==> src/rtl/parity_serial_tx.sv <==
// Serial transmitter for a 6-bit payload framed as start, six data bits
// (LSB first), a selectable even/odd parity bit and a stop bit. Every bit is
// held for CLKS_PER_BIT clocks. All outputs come straight from flops.
module parity_serial_tx #(
    parameter int CLKS_PER_BIT = 4
) (
    input  logic       clk,
    input  logic       rst_n,
    input  logic [5:0] in_data,
    input  logic       in_odd,
    input  logic       in_valid,
    output logic       in_ready,
    output logic       tx,
    output logic       busy,
    output logic       done
);

    typedef enum logic [2:0] {
        ST_IDLE   = 3'd0,
        ST_START  = 3'd1,
        ST_DATA   = 3'd2,
        ST_PARITY = 3'd3,
        ST_STOP   = 3'd4
    } state_t;

    localparam logic [7:0] CNT_MAX  = 8'(CLKS_PER_BIT - 1);
    localparam logic [2:0] IDX_LAST = 3'd5;

    state_t     state_q, state_d;
    logic [7:0] cnt_q, cnt_d;
    logic [2:0] idx_q, idx_d;
    logic [5:0] data_q, data_d;
    logic       par_q, par_d;
    logic       tx_q, tx_d;
    logic       busy_q, busy_d;
    logic       done_q, done_d;
    logic       ready_q, ready_d;
    logic       bit_end_s;

    // Parity bit for a word: XOR of the data, inverted in odd mode.
    function automatic logic parity_bit(input logic [5:0] data, input logic odd);
        return (^data) ^ odd;
    endfunction

    // Next-state logic, then outputs decoded from the next state so they register cleanly.
    always_comb begin
        state_d   = state_q;
        cnt_d     = cnt_q;
        idx_d     = idx_q;
        data_d    = data_q;
        par_d     = par_q;
        bit_end_s = (cnt_q == CNT_MAX);

        case (state_q)
            ST_IDLE: begin
                if (in_valid) begin
                    state_d = ST_START;
                    cnt_d   = 8'd0;
                    idx_d   = 3'd0;
                    data_d  = in_data;
                    par_d   = parity_bit(in_data, in_odd);
                end else begin
                    cnt_d   = 8'd0;
                    idx_d   = 3'd0;
                end
            end
            ST_START, ST_PARITY, ST_STOP: begin
                if (bit_end_s) begin
                    cnt_d = 8'd0;
                    case (state_q)
                        ST_START:  state_d = ST_DATA;
                        ST_PARITY: state_d = ST_STOP;
                        default:   state_d = ST_IDLE;
                    endcase
                end else begin
                    cnt_d = cnt_q + 8'd1;
                end
            end
            ST_DATA: begin
                if (bit_end_s) begin
                    cnt_d = 8'd0;
                    if (idx_q == IDX_LAST) begin
                        state_d = ST_PARITY;
                        idx_d   = 3'd0;
                    end else begin
                        idx_d   = idx_q + 3'd1;
                    end
                end else begin
                    cnt_d = cnt_q + 8'd1;
                end
            end
            default: begin
                state_d = ST_IDLE;
                cnt_d   = 8'd0;
                idx_d   = 3'd0;
            end
        endcase

        case (state_d)
            ST_START:  tx_d = 1'b0;
            ST_DATA:   tx_d = data_d[idx_d];
            ST_PARITY: tx_d = par_d;
            default:   tx_d = 1'b1;
        endcase

        busy_d  = (state_d != ST_IDLE);
        ready_d = (state_d == ST_IDLE);
        done_d  = (state_d == ST_STOP) && (cnt_d == CNT_MAX);
    end

    // State, counters, payload latch and registered outputs; reset aborts any frame.
    always_ff @(posedge clk or negedge rst_n) begin
        if (!rst_n) begin
            state_q <= ST_IDLE;
            cnt_q   <= 8'd0;
            idx_q   <= 3'd0;
            data_q  <= 6'd0;
            par_q   <= 1'b0;
            tx_q    <= 1'b1;
            busy_q  <= 1'b0;
            done_q  <= 1'b0;
            ready_q <= 1'b1;
        end else begin
            state_q <= state_d;
            cnt_q   <= cnt_d;
            idx_q   <= idx_d;
            data_q  <= data_d;
            par_q   <= par_d;
            tx_q    <= tx_d;
            busy_q  <= busy_d;
            done_q  <= done_d;
            ready_q <= ready_d;
        end
    end

    assign in_ready = ready_q;
    assign tx       = tx_q;
    assign busy     = busy_q;
    assign done     = done_q;

endmodule

==> config.mk <==
export PLATFORM = ihp-sg13g2
export DESIGN_NAME = parity_serial_tx
export DESIGN_NICKNAME = d
export VERILOG_FILES = /design/src/rtl/parity_serial_tx.sv
export SDC_FILE = /design/constraint.sdc
export NUM_CORES = 1
export LEC_CHECK = 0
export BUFFER_PORTS_ARGS = -buffer_cell sg13g2_buf_4
export CAP_MARGIN = 20
export CORE_ASPECT_RATIO = 0.7
export CORE_MARGIN = 20
export CORE_UTILIZATION = 40
export CTS_BUF_LIST = sg13g2_buf_4 sg13g2_buf_8
export CTS_CLUSTER_DIAMETER = 50
export CTS_CLUSTER_SIZE = 8
export DETAILED_ROUTE_END_ITERATION = 16
export PLACE_DENSITY = 0.58
export SYNTH_ARGS = -nofsm -noshare
export SYNTH_HDL_FRONTEND = slang
export SYNTH_SLANG_ARGS = --single-unit
export TNS_END_PERCENT = 30
==> constraint.sdc <==
create_clock -name clk -period 1.7 [get_ports clk]
set_input_delay 0.34 -clock clk [delete_from_list [all_inputs] [get_ports clk]]
set_output_delay 0.34 -clock clk [all_outputs]
set_load 0.005 [all_outputs]
==> results of run 1 <==
[power by group]
part | switching (mW) | internal (mW)
clock network | 0.123 | 0.114
registers | 0.0708 | 1.07
logic | 0.274 | 0.293
[state kept, by name, indices dropped and copies added, names as in the netlist]
register and cells:
done 1, busy 1, idx_q 3, par_q 1, in_ready 1, state_q 3
data_q 6, cnt_q 8, tx 1
[stage by stage]
step / util / hold WS, ns / instance area [um^2] / total power [mW]
floorplan: - / 0.262 / 2290 / 1.56
global placement: 0.459 / 0.281 / 2510 / 1.72
detailed placement: 0.459 / 0.288 / 2510 / 1.72
CTS: 0.476 / 0.302 / 2600 / 1.96
global route: 0.476 / 0.331 / 2600 / 2.06
finish: 0.476 / 0.298 / 2600 / 1.94
[path summary, 6_finish.rpt]
check | start | endpoint | slack, ns | depth (start not counted)
max in group asynchronous | rst_n | state_q[1] | 1.05 | 2
worst max register to register | cnt_q[4] | tx | 0.24 | 7
worst max-delay path | cnt_q[4] | tx | 0.24 | 7
worst min register to register | par_q | par_q | 0.30 | 2
worst min-delay path | par_q | par_q | 0.30 | 2
min in group asynchronous | rst_n | in_ready | 0.36 | 1
[final cells by class]
cell class / instances / area share
clock buffers: 5 / 0.0280
repair buffers: 21 / 0.0950
multi-input cells: 88 / 0.386
inverters: 6 / 0.0126
clock inverters: 3 / 0.00629
flip-flops and latches: 25 / 0.472
[layout by cell type (no fill, tap or decap), types with 4 or more instances in the layout]
cell	instances
nand3_1	10
nor2b_1	7
inv_1	9
mux2_2	4
nor2_1	13
mux2_1	6
dfrbpq_1	25
nor3_1	4
o21ai_1	6
buf_4	18
xor2_1	6
xnor2_1	9
buf_1	8
nand2_1	5
[cell families (layout without fill, tap and decap cells)]
group	count (synthesis)	in the layout	synth area share
flops	25	25	0.535
xor+xnor	15	15	0.0951
compound gates	10	10	0.0420
buf+inv	8	35	0.0269
simple gates	53	53	0.219
mux	10	10	0.0824
[per-layer routing]
| metal | global-route usage | wire [um] | share of wire | up-vias |
|---|---|---|---|---|
| Metal5 | 0 | 0 | 0 | - |
| Metal3 | 0.0679 | 1690 | 0.51 | 2 |
| Metal2 | 0.0854 | 1600 | 0.49 | 401 |
| Metal1 | - | - | - | 486 |
| Metal4 | 0 | 6 | 0.0018 | 0 |
[critical path, stage by stage (launching register included)]
cell,delay (ns)
dfrbpq_1,0.23
nor4_2,0.19
nand3_1,0.25
nor4_2,0.18
nor3_2,0.09
mux2_1,0.14
mux2_1,0.11
a221oi_1,0.13
==> flow_metrics.tcl, run 1 <==
set metrics [dict create \
    numCtsBuffers 5 \
    drv_fanout 0 \
    maxSlewHeadroom 0.900 \
    drc 0 \
    period_needed_ns 1.46 \
    antenna_found_initial 0 \
    diodes 0 \
    dp.cells 140 \
    grt_max_degree 9 \
    synth_cell_type_count 24 \
    yosysWarnings 1 \
    cts_root_buf "buf_4" \
    grt_first_pass_wirelength_mm 5.70 \
    dp_hpwl_mm 2.58 \
    grtUsageTotal 0.0378 \
    routed_wl_mm 3.30 \
    power.density_cell_area_nw_per_um2 747 \
    pre_cts_ws_ns 0.258 \
    cts_tree "done" \
    via_per_inst 6.01 \
    hold_viol_final 0 \
    drt_first_pass_iters 4 \
    max_freq_mhz 684 \
    synth-seq-cells 25 \
    multi_input_area_um2 1000 \
    synth.most_common_cell "dfrbpq_1" \
    cap_violations 0 \
    h-tree-depth 2 \
    critPathMaxFanout 5 \
    critPathKind "register to register" \
    ys_top_cells_by_area "dfrbpq_1, xnor2_1, mux2_1" \
    die_width_um 130 \
    clk_pin_slew_worst_paths_ns 0.05 \
    fin_nets 157 \
    cp-start-kind "register" \
    first_iter_violations 59 \
    io_pins 14 \
    outcome "complete, no violations" \
    coreArea_um2 5460 \
    final.setup.worst_slack_ns 0.237 \
    setup_violations 0 \
    syn-cell-area_um2 2290 \
    period_share 0.860 \
    synth_area_per_cell_um2 18.9 \
    layout.cells.non_filler 148 \
    syn_nets 131 \
    nFillCells 316 \
    initial_core_util 0.420 \
    cts_setup_buffers 0 \
    ir_drop_v 0.00555 \
    clock_path_buffers 2 \
    hp-class "register to register" \
    wl_per_cell_um 22.3 \
    netlist.area_leader.share 0.535 \
    area.growth.synth_to_final_pct 13.4 \
    grt_pass1_vias 1015 \
    ys_seq_area_frac 0.535 \
    gp_congestion 0.499 \
    grt_overflow 0 \
    yosys.area.top_type "dfrbpq_1" \
    num_vias 889 \
    ff_latch_area_um2 1220 \
    ant_nets 0 \
    slew_violations 0 \
    rsz0062_at_grt "no" \
    crit_path_end_kind "register" \
    taps 0 \
    fin_skew_ns 0.00392 \
    crit_arrival_ns 1.52 \
    drive_gt1_frac 0.182 \
    synth_top_flop_cell "dfrbpq_1" \
    p_leak_nw 192 \
    clock_latency_ns 0.19 \
    cts.sinks 25 \
    worst_slew_pin_slew_ns 0.250 \
    die_h_um 103 \
    synthCells 121 \
    synthTopCellsByCount "dfrbpq_1, nor2_1, nand3_1, xnor2_1, nor2b_1" \
    cts_resized 0 \
    port_buffers 13 \
    finalSetupTns_ns 0 \
    cp.required_ns 1.75 \
    hold_buffers 0 \
    rows 16 \
    die-area_um2 13500 \
]
(Power assumes the default switching activity.)
==> run 2, diff against run 1 <==
- CORE_ASPECT_RATIO: 0.7 -> default
==> flow_metrics.tcl, run 2 (synthesized netlist as in run 1, its figures left out) <==
set metrics [dict create \
    fin_skew_ns 0.00280 \
    die-area_um2 13400 \
    drive_gt1_frac 0.185 \
    metal3_length_mm 1.56 \
    cts.sinks 25 \
    largest-register "cnt_q" \
    coreArea_um2 5410 \
    diodes 0 \
    die_h_um 116 \
    wl_per_cell_um 23.0 \
    area.growth.synth_to_final_pct 12.8 \
    reg.largest.list "cnt_q: 8 flops, data_q: 6 flops" \
    port_buffers 13 \
    critPathLaunch "cnt_q[4]" \
    first_iter_violations 47 \
    wl_metal4_um 31 \
    ant_nets 0 \
    initial_core_util 0.423 \
    fin_nets 155 \
    hold_buffers 0 \
    final_cell_mix "dfrbpq_1, buf_4, nor2_1, nand3_1" \
    cp-start-kind "register" \
    critPathMaxFanout 5 \
    largest_reg_flops 8 \
    period_needed_ns 1.50 \
    p_leak_nw 190 \
    layout.cells.non_filler 146 \
    cts_root_buf "buf_4" \
    numCtsBuffers 5 \
    max_freq_mhz 666 \
    antenna_found_initial 0 \
    top_layer "Metal4" \
    io_pins 14 \
    die_width_um 116 \
    nFillCells 314 \
    crit_path_frequent_cell "mux2_1" \
    finalSetupTns_ns 0 \
    cts_setup_buffers 0 \
    routed_wl_mm 3.36 \
    worst_slew_pin_slew_ns 0.317 \
    cts_tree "done" \
    grtUsageTotal 0.0390 \
    drt-metal2-wl_mm 1.77 \
    drv_fanout 0 \
    critPathBufInv 0 \
    num_vias 886 \
    dp.cells 138 \
    final_common_cell "dfrbpq_1" \
    drt_first_pass_iters 4 \
    hp-class "register to register" \
    cp.required_ns 1.75 \
    hold_viol_final 0 \
    rr_startpoint "cnt_q[4]" \
    cap_violations 0 \
    clock_path_buffers 2 \
    dp_hpwl_mm 2.57 \
    critical-path-top-delay-family "simple AND/OR/NAND/NOR gates" \
    grt_pass1_vias 983 \
    clk_pin_slew_worst_paths_ns 0.05 \
    rsz0062_at_grt "no" \
    maxSlewHeadroom 0.874 \
    grt_overflow 0 \
    slowest_delay_ns 0.23 \
    crit_chain "nor4_2 > and3_1 > nor3_1 > nor3_2 > mux2_1 > mux2_1 > a221oi_1" \
    ir_drop_v 0.00355 \
    drc 0 \
    taps 0 \
    critPathKind "register to register" \
    cts_resized 0 \
    cp_slowest_cell "dfrbpq_1" \
    gp_congestion 0.495 \
    grt_first_pass_wirelength_mm 5.87 \
    via_per_inst 6.07 \
    h-tree-depth 2 \
    crit_path_end_kind "register" \
    grt_max_degree 9 \
    period_share 0.883 \
    setup_violations 0 \
    hp-start "par_q" \
    slew_violations 0 \
    power.density_cell_area_nw_per_um2 747 \
    rows 19 \
    crit_arrival_ns 1.56 \
    clock_latency_ns 0.19 \
    outcome "complete, no violations" \
]
## run 2: cell types whose count changed in the layout (fill, tap and decap cells not counted)
cell   delta
buf_1     -2
## run 2: per-layer routing
layer | up-vias | GRT usage
Metal5 | - | 0
Metal3 | 9 | 0.0625
Metal2 | 393 | 0.0982
Metal1 | 484 | -
Metal4 | 0 | 0
## run 2: per-stage QoR
stage | util | setup slack, ns | cell area [um^2] | total power, mW | hold slack (ns)
6_report | 0.477 | 0.199 | 2580 | 1.93 | 0.294
5_1_grt | 0.477 | 0.0614 | 2580 | 2.05 | 0.320
4_1_cts | 0.477 | 0.193 | 2580 | 1.95 | 0.295
3_5_place_dp | 0.461 | 0.211 | 2490 | 1.71 | 0.282
3_3_place_gp | 0.461 | 0.279 | 2490 | 1.71 | 0.277
2_1_floorplan | - | 0.372 | 2290 | 1.56 | 0.262
## run 2: worst paths after layout
| path | to | slack (ns) | depth (start not counted) |
|---|---|---|---|
| worst min register to register | par_q | 0.29 | 2 |
| min in group asynchronous | data_q[3] | 0.35 | 1 |
| worst min-delay path | par_q | 0.29 | 2 |
| max in group asynchronous | cnt_q[1] | 1.06 | 2 |
| worst max-delay path | tx | 0.20 | 7 |
| worst max register to register | tx | 0.20 | 7 |
## run 2: tightest hold or removal path, stage by stage (launching register included)
cell and delay (ns):
dfrbpq_1 0.19, nand2_1 0.04, o21ai_1 0.04
## run 2: layout make-up
| type | count | area (um^2) | share of cell area |
|---|---|---|---|
| clock buffer | 5 | 72.6 | 0.0281 |
| clock inverter | 3 | 16.3 | 0.00632 |
| inverter | 6 | 32.7 | 0.0126 |
| multi-input combinational | 88 | 1000 | 0.389 |
| sequential | 25 | 1220 | 0.474 |
| timing repair buffer | 19 | 232 | 0.0900 |
## run 2: power breakdown
part	switching, mW	total [mW]	internal (mW)
combinational	0.268	0.554	0.287
sequential	0.0721	1.14	1.06
clock	0.123	0.238	0.114
total	0.463	1.93	1.47
==> run 3, diff against run 2 <==
- HOLD_SLACK_MARGIN: default -> 0.12
- PLACE_DENSITY: 0.58 -> 0.64
==> flow_metrics.tcl, run 3 (synthesized netlist as in run 1, its figures left out) <==
set metrics [dict create \
    outcome "complete, no violations" \
    cp_slowest_cell "nand3_1" \
    fin_skew_ns 0.00349 \
    ir_drop_v 0.00653 \
    num_vias 913 \
    reg.largest.list "cnt_q: 8 flops, data_q: 6 flops" \
    cts_resized 0 \
    drv_fanout 0 \
    p_leak_nw 189 \
    grtUsageTotal 0.0390 \
    slowest_delay_ns 0.25 \
    final_cell_mix "dfrbpq_1, buf_4, nor2_1, nand3_1" \
    cts.sinks 25 \
    grt_first_pass_wirelength_mm 5.82 \
    maxSlewHeadroom 0.871 \
    rsz0062_at_grt "no" \
    slew_violations 0 \
    first_iter_violations 48 \
    setup_violations 0 \
    grt_max_degree 9 \
    gp_congestion 0.481 \
    crit_path_end_kind "register" \
    max_freq_mhz 691 \
    rows 19 \
    crit_chain "nor4_2 > nand3_1 > nor4_2 > nor3_2 > mux2_1 > mux2_1 > a221oi_1" \
    grt_pass1_vias 956 \
    cts_tree "done" \
    hold_viol_final 0 \
    fin_util 0.478 \
    ant_nets 0 \
    cts_setup_buffers 0 \
    hold_buffers 0 \
    port_buffers 13 \
    grt_overflow 0 \
    coreArea_um2 5410 \
    die_h_um 116 \
    hp-class "register to register" \
    cap_violations 0 \
    die_width_um 116 \
    die-area_um2 13400 \
    cp-start-kind "register" \
    wl_per_cell_um 23.3 \
    h-tree-depth 2 \
    crit_arrival_ns 1.50 \
    critPathKind "register to register" \
    final_common_cell "dfrbpq_1" \
    worst_slew_pin_slew_ns 0.323 \
    area.growth.synth_to_final_pct 13.1 \
    largest-register "cnt_q" \
    clock_path_buffers 2 \
    largest_reg_flops 8 \
    cts_root_buf "buf_4" \
    cp.required_ns 1.76 \
    routed_wl_mm 3.42 \
    critPathMaxFanout 5 \
    taps 0 \
    power.density_cell_area_nw_per_um2 750 \
    finalSetupTns_ns 0 \
    via_per_inst 6.21 \
    dp.cells 139 \
    diodes 0 \
    hold_slack_ns 0.300 \
    antenna_found_initial 0 \
    dp_hpwl_mm 2.67 \
    clk_pin_slew_worst_paths_ns 0.05 \
    initial_core_util 0.423 \
    io_pins 14 \
    drc 0 \
    drive_gt1_frac 0.184 \
    drt_first_pass_iters 4 \
    period_needed_ns 1.45 \
    numCtsBuffers 5 \
    layout.cells.non_filler 147 \
    period_share 0.851 \
    clock_latency_ns 0.19 \
    fin_nets 156 \
]
## run 3: changes by cell type in the layout (fill, tap and decap cells not counted), sizes merged
cell  before  now
buf       24   25
## run 3: layer usage
layer,wire length (um),part of all wire,global-route usage,up-vias
Metal1,-,-,-,487
Metal5,0,0,0,-
Metal4,26,0.0076,0,0
Metal3,1520,0.44,0.0601,10
Metal2,1870,0.55,0.101,416
## run 3: cell type report
cell class              instances  area [um^2]
clock inverters                 3         16.3
inverters                       6         32.7
repair buffers                 20          240
clock buffers                   5         72.6
fillers                       321         2820
multi-input cells              88         1000
flip-flops and latches         25         1220
## run 3: metrics by stage
stage	instance area, um^2	setup WS, ns	power [mW]
floorplan	2290	0.372	1.56
global placement	2500	0.281	1.71
detailed placement	2500	0.285	1.71
CTS	2590	0.260	1.96
global route	2590	0.119	2.06
finish	2590	0.253	1.94
## run 3: path summary, 6_finish.rpt
kind	startpoint	to	slack (ns)	cells past startpoint
min in group asynchronous	rst_n	data_q[5]	0.36	1
min reg2reg	par_q	par_q	0.30	2
min	par_q	par_q	0.30	2
max	cnt_q[4]	tx	0.25	7
max reg2reg	cnt_q[4]	tx	0.25	7
max in group asynchronous	rst_n	cnt_q[7]	1.06	2
## run 3: worst max-delay path: cells and delay by family, from the launching register on
| kind | cells | cell delay (ns) |
|---|---|---|
| and+or+nand+nor | 4 | 0.72 |
| muxes | 2 | 0.25 |
| DFF | 1 | 0.23 |
| AOI/OAI and AO/OA | 1 | 0.12 |
## run 3: where the power goes
group / total [mW] / internal (mW) / switching [mW]
sequential: 1.14 / 1.06 / 0.0729
combinational: 0.567 / 0.289 / 0.278
clock: 0.238 / 0.114 / 0.124
